==> src/rtl/uart_rx_oversampled_if.sv <==
// rtl/uart_rx_oversampled_if.sv - received-byte valid/ready handshake between UART receiver and consumer
interface uart_rx_oversampled_if #(
    parameter int DATA_BITS = 8
) ();
    logic [DATA_BITS-1:0] rx_data;
    logic                 rx_valid;
    logic                 rx_ready;

    modport master (
        output rx_data,
        output rx_valid,
        input  rx_ready
    );

    modport slave (
        input  rx_data,
        input  rx_valid,
        output rx_ready
    );
endinterface

==> src/rtl/uart_rx_oversampled.sv <==
// rtl/uart_rx_oversampled.sv - oversampled UART receiver delivering bytes on a valid/ready handshake
// Defining UART_RX_PARITY_EN adds a parity bit stage and the parity_error output.
module uart_rx_oversampled #(
    parameter int DATA_BITS  = 8,
    parameter int OVERSAMPLE = 16
`ifdef UART_RX_PARITY_EN
    ,
    parameter bit PARITY_ODD = 1'b0
`endif
) (
    input  logic                  clock,
    input  logic                  reset,
    input  logic                  baud_tick,
    input  logic                  rx,
    uart_rx_oversampled_if.master rx_bus,
    output logic                  frame_error,
    output logic                  overrun_error
`ifdef UART_RX_PARITY_EN
    ,
    output logic                  parity_error
`endif
);
    localparam int CW = $clog2(OVERSAMPLE);
    localparam int BW = $clog2(DATA_BITS + 1);
    localparam logic [CW-1:0] HALF_LAST = CW'(OVERSAMPLE / 2 - 1);
    localparam logic [CW-1:0] FULL_LAST = CW'(OVERSAMPLE - 1);
    localparam logic [BW-1:0] LAST_BIT  = BW'(DATA_BITS - 1);

    localparam logic [2:0] ST_IDLE   = 3'd0;
    localparam logic [2:0] ST_START  = 3'd1;
    localparam logic [2:0] ST_DATA   = 3'd2;
    localparam logic [2:0] ST_STOP   = 3'd3;
`ifdef UART_RX_PARITY_EN
    localparam logic [2:0] ST_PARITY = 3'd4;
`endif

    logic                 rx_meta;
    logic                 rxs;
    logic [2:0]           state;
    logic [CW-1:0]        tick_cnt;
    logic [BW-1:0]        bit_idx;
    logic [DATA_BITS-1:0] shift_reg;

    logic mid_tick;
    logic end_tick;
    logic stop_sample;
    logic frame_ok;
    logic accept;
    logic hold_old;

    assign mid_tick    = baud_tick && (tick_cnt == HALF_LAST);
    assign end_tick    = baud_tick && (tick_cnt == FULL_LAST);
    assign stop_sample = (state == ST_STOP) && end_tick;

`ifdef UART_RX_PARITY_EN
    logic parity_bit;
    logic parity_ok;
    assign parity_ok = (parity_bit == ((^shift_reg) ^ PARITY_ODD));
    assign frame_ok  = stop_sample && rxs && parity_ok;
`else
    assign frame_ok  = stop_sample && rxs;
`endif

    assign accept   = rx_bus.rx_valid && rx_bus.rx_ready;
    // An unconsumed byte that is not being taken this clock wins over a new frame.
    assign hold_old = rx_bus.rx_valid && !rx_bus.rx_ready;

    always_ff @(posedge clock) begin
        if (reset) begin
            rx_meta          <= 1'b1;
            rxs              <= 1'b1;
            state            <= ST_IDLE;
            tick_cnt         <= '0;
            bit_idx          <= '0;
            shift_reg        <= '0;
            rx_bus.rx_data   <= '0;
            rx_bus.rx_valid  <= 1'b0;
            frame_error      <= 1'b0;
            overrun_error    <= 1'b0;
`ifdef UART_RX_PARITY_EN
            parity_bit       <= 1'b0;
            parity_error     <= 1'b0;
`endif
        end else begin
            rx_meta       <= rx;
            rxs           <= rx_meta;
            frame_error   <= stop_sample && !rxs;
            overrun_error <= frame_ok && hold_old;
`ifdef UART_RX_PARITY_EN
            parity_error  <= stop_sample && !parity_ok;
`endif

            if (frame_ok && !hold_old) begin
                rx_bus.rx_data  <= shift_reg;
                rx_bus.rx_valid <= 1'b1;
            end else if (accept) begin
                rx_bus.rx_valid <= 1'b0;
            end

            if (baud_tick) begin
                tick_cnt <= tick_cnt + 1'b1;
            end

            case (state)
                ST_IDLE: begin
                    tick_cnt <= '0;
                    if (!rxs) begin
                        state <= ST_START;
                    end
                end
                ST_START: begin
                    if (mid_tick) begin
                        tick_cnt <= '0;
                        bit_idx  <= '0;
                        state    <= rxs ? ST_IDLE : ST_DATA;
                    end
                end
                ST_DATA: begin
                    if (end_tick) begin
                        tick_cnt  <= '0;
                        shift_reg <= {rxs, shift_reg[DATA_BITS-1:1]};
                        bit_idx   <= bit_idx + 1'b1;
                        if (bit_idx == LAST_BIT) begin
`ifdef UART_RX_PARITY_EN
                            state <= ST_PARITY;
`else
                            state <= ST_STOP;
`endif
                        end
                    end
                end
`ifdef UART_RX_PARITY_EN
                ST_PARITY: begin
                    if (end_tick) begin
                        tick_cnt   <= '0;
                        parity_bit <= rxs;
                        state      <= ST_STOP;
                    end
                end
`endif
                ST_STOP: begin
                    if (end_tick) begin
                        tick_cnt <= '0;
                        state    <= ST_IDLE;
                    end
                end
                default: begin
                    tick_cnt <= '0;
                    state    <= ST_IDLE;
                end
            endcase
        end
    end
endmodule

==> src/flat_wrapper.sv <==
// flat-port wrapper written by rule: the top's interface ports become plain ports
module uart_rx_oversampled_flat 
#(
    parameter int DATA_BITS  = 8,
    parameter int OVERSAMPLE = 16

)
  (clock, reset, baud_tick, rx, frame_error, overrun_error, rx_bus_rx_data, rx_bus_rx_valid, rx_bus_rx_ready);
  uart_rx_oversampled_if #(.DATA_BITS(DATA_BITS)) rx_bus_i ();
  input  logic clock;
  input  logic reset;
  input  logic baud_tick;
  input  logic rx;
  output logic frame_error;
  output logic overrun_error;
  output wire logic [$bits(rx_bus_i.rx_data)-1:0] rx_bus_rx_data;
  output wire logic [$bits(rx_bus_i.rx_valid)-1:0] rx_bus_rx_valid;
  input wire logic [$bits(rx_bus_i.rx_ready)-1:0] rx_bus_rx_ready;
  assign rx_bus_rx_data = rx_bus_i.rx_data;
  assign rx_bus_rx_valid = rx_bus_i.rx_valid;
  assign rx_bus_i.rx_ready = rx_bus_rx_ready;
  uart_rx_oversampled #(.DATA_BITS(DATA_BITS), .OVERSAMPLE(OVERSAMPLE)) u_core (.clock(clock), .reset(reset), .baud_tick(baud_tick), .rx(rx), .rx_bus(rx_bus_i), .frame_error(frame_error), .overrun_error(overrun_error));
endmodule
==> config.mk <==
export PLATFORM = ihp-sg13g2
export DESIGN_NAME = uart_rx_oversampled_flat
export DESIGN_NICKNAME = d
export VERILOG_FILES = /design/src/rtl/uart_rx_oversampled_if.sv /design/src/rtl/uart_rx_oversampled.sv /design/src/flat_wrapper.sv
export SDC_FILE = /design/constraint.sdc
export NUM_CORES = 1
export LEC_CHECK = 0
export BUFFER_PORTS_ARGS = -buffer_cell sg13g2_buf_2
export CORE_MARGIN = 20
export CORE_UTILIZATION = 61
export CTS_BUF_LIST = sg13g2_buf_16
export DETAILED_ROUTE_END_ITERATION = 10
export PLACE_DENSITY = 0.86
export SETUP_SLACK_MARGIN = 0.3
export SYNTH_ARGS = -nofsm -noshare
export SYNTH_HDL_FRONTEND = slang
export SYNTH_SLANG_ARGS = --single-unit
==> constraint.sdc <==
create_clock -name clock -period 1.57 [get_ports clock]
set_input_delay 0.0785 -clock clock [delete_from_list [all_inputs] [get_ports clock]]
set_output_delay 0.0785 -clock clock [all_outputs]
set_load 0.005 [all_outputs]
==> flow_summary.json, run 1 <==
{
  "status": "completed",
  "metal4_length_microns": 659,
  "antenna_found_initial": 0,
  "ant_nets": 0,
  "clockPowerShare": 0.502,
  "switching_share": 0.142,
  "grt_usage": 0.0669,
  "grt_pass1_wl_mm": 8.05,
  "drv_cap": 0,
  "htree_levels": 3,
  "cp_common_cell": "buf_1",
  "crit_buf_inv": 2,
  "p_int_mw": 1.91,
  "dieArea_sq_um": 11200,
  "ios": 16,
  "peakVddDrop_mv": 8.89,
  "drc": 0,
  "wl_metal2_mm": 2.83,
  "clk_path_buf_depth": 2,
  "vias": 1372,
  "max_freq_mhz": 824,
  "grt_max_degree": 9,
  "slew_headroom": 0.930,
  "crit_type": "flip-flop to flip-flop",
  "rows": 16,
  "die_h_microns": 106,
  "drv_slew": 0,
  "postLayoutCoreUtil": 0.864,
  "setup_ws_ns": 0.356,
  "crit_family": "simple AND/OR/NAND/NOR gates",
  "tightest_slew_ns": 0.176,
  "via_per_inst": 6.41,
  "hpwl_mm": 3.24,
  "hold_violations": 0,
  "tns_ns": 0,
  "pre_cts_ws_ns": 0.387,
  "cts_hold_buf": 0,
  "ys_types": 28,
  "ys_top_cells_by_area": "dfrbpq_1 57%, nand2_1 11%, a21oi_1 7.2%",
  "synth_top_area_frac": 0.573,
  "critPathArrivalTime_ns": 1.24,
  "avgSynthCellArea_sq_um": 17.0,
  "cp_max_fo": 8,
  "fin_crit_sh": 0.773,
  "routed_wl_mm": 5.79,
  "cp_slowest_cell": "dfrbpq_1",
  "yosys_register_bits": 31,
  "clock-sinks": 31,
  "drtIter0Drc": 182,
  "firstDrtPassIters": 4,
  "nWellTaps": 0,
  "setup_violations": 0,
  "comb_power_share": 0.016,
  "wl_metal3_mm": 2.30,
  "skew_ns": 0.00258,
  "diodes": 0,
  "grt_pass1_vias": 1225,
  "critPathMaxStageDelay_ns": 0.22,
  "routed.top_layer": "Metal4",
  "holdCritPathClass": "input port to flip-flop",
  "cts_inserted_buffers": 9,
  "cts_tree": "done",
  "avgRoutedWirePerCell_microns": 27.1,
  "areaGrowthSynthToFinish_pct": 29.6,
  "critical_path.cell_chain": "buf_1, nand3b_1, or2_2, buf_1, nand2_1, a21oi_1",
  "endpoint_kind": "flip-flop",
  "drv_fanout": 0,
  "synth_area_sq_um": 2650,
  "seq_power_share": 0.482,
  "dieWidth_microns": 106,
  "nNetsFinal": 220,
  "synth-main-ff-cell": "dfrbpq_1",
  "power.density_nw_per_um2": 649,
  "syn_inst": 156,
  "drive_gt1_frac": 0.136,
  "synth_seq_area_share": 0.573,
  "fin_crit_ns": 1.21,
  "clk_pin_slew_ns": 0.02,
  "p_sw_uw": 316,
  "gp_congestion": 0.478,
  "initial_core_util": 0.667,
  "grt_setup_unrepaired": "no",
  "grt.overflow.total": 0,
  "yosys.area.top_type": "dfrbpq_1",
  "cp.required_ns": 1.60,
  "yosysWarnings": 1,
  "core_area_sq_um": 3980,
  "worstSetupStartpointType": "flip-flop",
  "clk-insertion-delay-late_ns": 0.16,
  "cellLeakagePower_nw": 64.4,
  "port_buffers": 15,
  "cts_root_buffer": "buf_16"
}
[cell usage in the layout, fill, tap and decap left out]
cell type and instances:
or4_1 2, nand2_1 39, dfrbpq_1 31, xnor2_1 1
nand3_1 3, inv_1 5, nor2_1 5, a22oi_1 1
buf_16 9, nand4_1 4, nor3_1 1, and4_1 2
nor2_2 2, nor4_1 1, o21ai_1 8, a21oi_1 21
tiehi 31, or2_1 4, buf_4 2, nand2b_1 5
a221oi_1 2, nand3b_1 2, xor2_1 2, or2_2 1
and3_1 1, buf_2 15, mux2_1 1, buf_1 11
a21o_1 2
[synth_stat cells, types with 3 or more instances]
cell      number
inv_1          4
buf_1          5
nand2b_1       5
o21ai_1        8
or2_1          4
a21oi_1       21
dfrbpq_1      31
buf_2          4
nand3_1        3
nor2_1         6
nand4_1        4
nand2_1       39
[cell type report]
cell class / instances / area (sq um)
clock inverters: 1 / 5.44
multi-input cells: 110 / 1010
clock buffers: 9 / 408
tie cells: 31 / 225
flip-flops and latches: 31 / 1520
inverters: 4 / 21.8
repair buffers: 28 / 245
fillers: 111 / 543
[per-stage QoR]
step | total power, mW | hold WS [ns] | instance area [sq um] | cells
after global routing | 2.27 | 0.0890 | 3430 | 214
final | 2.23 | 0.0875 | 3430 | 214
after detailed placement | 1.11 | 0.244 | 2960 | 198
after floorplan | 1.10 | 0.184 | 2870 | 186
after global placement | 1.11 | 0.241 | 2960 | 198
after CTS | 2.22 | 0.0819 | 3370 | 208
[cells by family (layout without fill, tap and decap cells)]
| logic type | count (synthesis) | in the layout | synth area share |
|---|---|---|---|
| flip-flops | 31 | 31 | 0.573 |
| XOR/XNOR | 3 | 3 | 0.0164 |
| other | 1 | 31 | 0.00274 |
| AND/OR/NAND/NOR | 72 | 72 | 0.233 |
| AO/OA/AOI/OAI | 34 | 34 | 0.124 |
| multiplexers | 1 | 1 | 0.00684 |
| buffers and inverters | 14 | 42 | 0.0445 |
[worst paths after layout]
check                                         from  slack, ns  cells past startpoint                  end
worst max register to register  u_core.tick_cnt[3]       0.36                      6  u_core.shift_reg[7]
worst min-delay path                            rx       0.09                      2       u_core.rx_meta
worst min register to register      u_core.rx_meta       0.28                      1           u_core.rxs
worst max-delay path            u_core.tick_cnt[3]       0.36                      6  u_core.shift_reg[7]
[power by group through the flow]
stage	combinational, mW	sequential, mW	clock (mW)
final	0.0357	1.07	1.12
after global placement	0.0293	1.08	0
after detailed placement	0.0303	1.08	0
after global routing	0.0391	1.07	1.15
after floorplan	0.0232	1.08	0
after CTS	0.0311	1.07	1.12
[routing by layer]
layer   GRT usage  up-vias
Metal5          0        -
Metal4    0.00309        0
Metal3     0.0932      112
Metal2      0.183      616
Metal1          -      644
[repair_timing]
action	4_1_cts	5_1_grt
setup buffers	0	6
setup endpoints to repair	0	21
gates resized for setup	0	1
[worst register-to-register path: cells and delay by family (launching register included)]
kind | cells | stage delay (ns)
AND/OR/NAND/NOR | 3 | 0.43
flip-flops | 1 | 0.22
AO/OA/AOI/OAI | 1 | 0.08
buffers and inverters | 2 | 0.36
(Power assumes the default switching activity.)
==> inputs of run 2 (changes only) <==
ABC_AREA = 1   (was default)
CORE_UTILIZATION = 52   (was 61)
PLACE_DENSITY = 0.78   (was 0.86)
clock period = 1.1 ns   (was 1.57 ns; I/O delays follow)
==> flow_summary.json, run 2 <==
{
  "cts_root_buffer": "buf_16",
  "drc": 0,
  "gp_congestion": 0.478,
  "cp_max_fo": 5,
  "clk-insertion-delay-late_ns": 0.16,
  "violations": "setup timing",
  "post_dp_cell_area_sq_um": 3100,
  "nWellTaps": 0,
  "wl_metal2_mm": 3.08,
  "drv_slew": 0,
  "grt.overflow.total": 0,
  "setup_violations": 20,
  "clock-sinks": 31,
  "antenna_found_initial": 0,
  "crit_end": "u_core.rx_bus.rx_data[7]",
  "yosys_register_bits": 31,
  "dieArea_sq_um": 12500,
  "skew_ns": 0.00412,
  "layout_commonest_cell": "tiehi",
  "dieWidth_microns": 112,
  "cts_inserted_buffers": 9,
  "r2r_slack_ns": -0.07,
  "dp.cells": 227,
  "wl_metal3_mm": 2.06,
  "yosys-top-cells-count": "31 x dfrbpq_1, 24 x a21oi_1, 22 x nand2_1, 22 x nor2_1, 21 x inv_1",
  "cts_tree": "done",
  "crit_type": "flip-flop to flip-flop",
  "max_freq_mhz": 852,
  "areaGrowthSynthToFinish_pct": 44.7,
  "worstSetupStartpointType": "flip-flop",
  "drv_fanout": 0,
  "syn_inst": 174,
  "ys_types": 18,
  "tns_ns": -0.773,
  "avgRoutedWirePerCell_microns": 21.4,
  "timing.rr.start": "u_core.tick_cnt[0]",
  "ios": 16,
  "grt_usage": 0.0640,
  "multiInputGateArea_sq_um": 1040,
  "peakVddDrop_mv": 12.1,
  "grt_setup_unrepaired": "yes",
  "htree_levels": 3,
  "routed_wl_mm": 5.64,
  "endpoint_kind": "flip-flop",
  "clk_path_buf_depth": 2,
  "grt_max_degree": 9,
  "fin_crit_ns": 1.17,
  "diodes": 0,
  "register_area_sq_um": 1530,
  "avgSynthCellArea_sq_um": 15.5,
  "synth_seq_area_share": 0.564,
  "slew_headroom": 0.907,
  "hpwl_mm": 3.43,
  "yosysMostFrequentCell": "dfrbpq_1",
  "drv_cap": 0,
  "hold_violations": 0,
  "reg2reg_depth": 8,
  "instances_no_fill": 263,
  "fin_crit_sh": 1.07,
  "synth-main-ff-cell": "dfrbpq_1",
  "ys_top_cells_by_area": "dfrbpq_1 56%, a21oi_1 8.1%, nand3_1 6.4%",
  "status": "complete, but fails checks",
  "nNetsFinal": 263,
  "drtIter0Drc": 85,
  "firstDrtPassIters": 4,
  "initial_core_util": 0.554,
  "cp.required_ns": 1.14,
  "setup_ws_ns": -0.0738,
  "final.fill_count": 168,
  "yosysWarnings": 1,
  "grt_pass1_vias": 1381,
  "holdCritPathClass": "input port to flip-flop",
  "synth_top_area_frac": 0.564,
  "clk_pin_slew_ns": 0.02,
  "cellLeakagePower_nw": 97.6,
  "yosys.area.top_type": "dfrbpq_1",
  "via_per_inst": 5.60,
  "design_area_sq_um": 3900,
  "ant_nets": 0,
  "metal4_length_microns": 497,
  "rows": 18,
  "synth_area_sq_um": 2690,
  "tightest_slew_ns": 0.232,
  "r2r_end": "u_core.rx_bus.rx_data[7]",
  "drive_gt1_frac": 0.236,
  "pre_cts_ws_ns": -0.0505,
  "layout_common_cells": "31 x tiehi, 27 x dfrbpq_1, 26 x inv_1",
  "die_h_microns": 112,
  "grt_pass1_wl_mm": 8.63,
  "core_area_sq_um": 4870,
  "port_buffers": 15,
  "power.density_nw_per_um2": 897,
  "vias": 1473,
  "crit_start": "u_core.tick_cnt[0]",
  "critPathArrivalTime_ns": 1.21
}
run 2: cell count changes after synthesis, moves of 16 or more:
cell	change
nand2_1	-17
nand3_1	+16
nor2_1	+16
inv_1	+17
run 2: kinds of logic after synthesis:
logic type             synth area share
and+or+nand+nor                   0.241
AOI/OAI and AO/OA                 0.123
DFF                               0.564
buffers and inverters            0.0700
other                           0.00269
run 2: repair_timing:
action | 4_1_cts | 5_1_grt
hold buffers | 0 | 0
gates resized for setup | 26 | 12
pin swaps | 7 | 12
setup endpoints to repair | 26 | 29
setup buffers | 12 | 8
hold endpoints to repair | 0 | 0
run 2: worst max-delay path: stages, from the launching register on:
cell,delay [ns]
dfrbpq_2,0.19
nand3_1,0.16
nor3_2,0.18
nand2b_2,0.09
nor2_2,0.13
buf_2,0.13
nand3_1,0.09
nand2_1,0.05
nor2_1,0.03
run 2: area by class of cell:
cell class / instances / area share
repair buffers: 50 / 0.139
multi-input cells: 114 / 0.267
tie cells: 31 / 0.0577
clock inverters: 7 / 0.00977
flip-flops and latches: 31 / 0.391
clock buffers: 9 / 0.105
inverters: 21 / 0.0312
run 2: worst min-delay path by stage:
stage,startpoint,end,slack (ns),cells after the start
CTS,rx,u_core.rx_meta,0.06,2
global route,rx,u_core.rx_meta,0.07,2
detailed placement,rx,u_core.rx_meta,0.23,2
finish,rx,u_core.rx_meta,0.06,2
floorplan,reset,u_core.bit_idx[1],0.11,1
global placement,rx,u_core.rx_meta,0.22,2
run 2: stage by stage:
stage | hold slack [ns] | util | power, mW
detailed placement | 0.228 | 0.637 | 1.83
global placement | 0.219 | 0.637 | 1.81
global route | 0.0708 | 0.801 | 3.59
finish | 0.0644 | 0.801 | 3.50
floorplan | 0.108 | - | 1.78
CTS | 0.0594 | 0.779 | 3.48
run 2: report_power, final:
group,switching (mW),internal [mW]
sequential,0.0286,1.58
clock,0.427,1.20
combinational,0.166,0.0929
run 2: per-layer routing:
layer,part of all wire,up-vias,global-route usage
Metal5,0,-,0
Metal4,0.088,0,0.00625
Metal3,0.37,78,0.0808
Metal2,0.55,658,0.184
Metal1,-,737,-
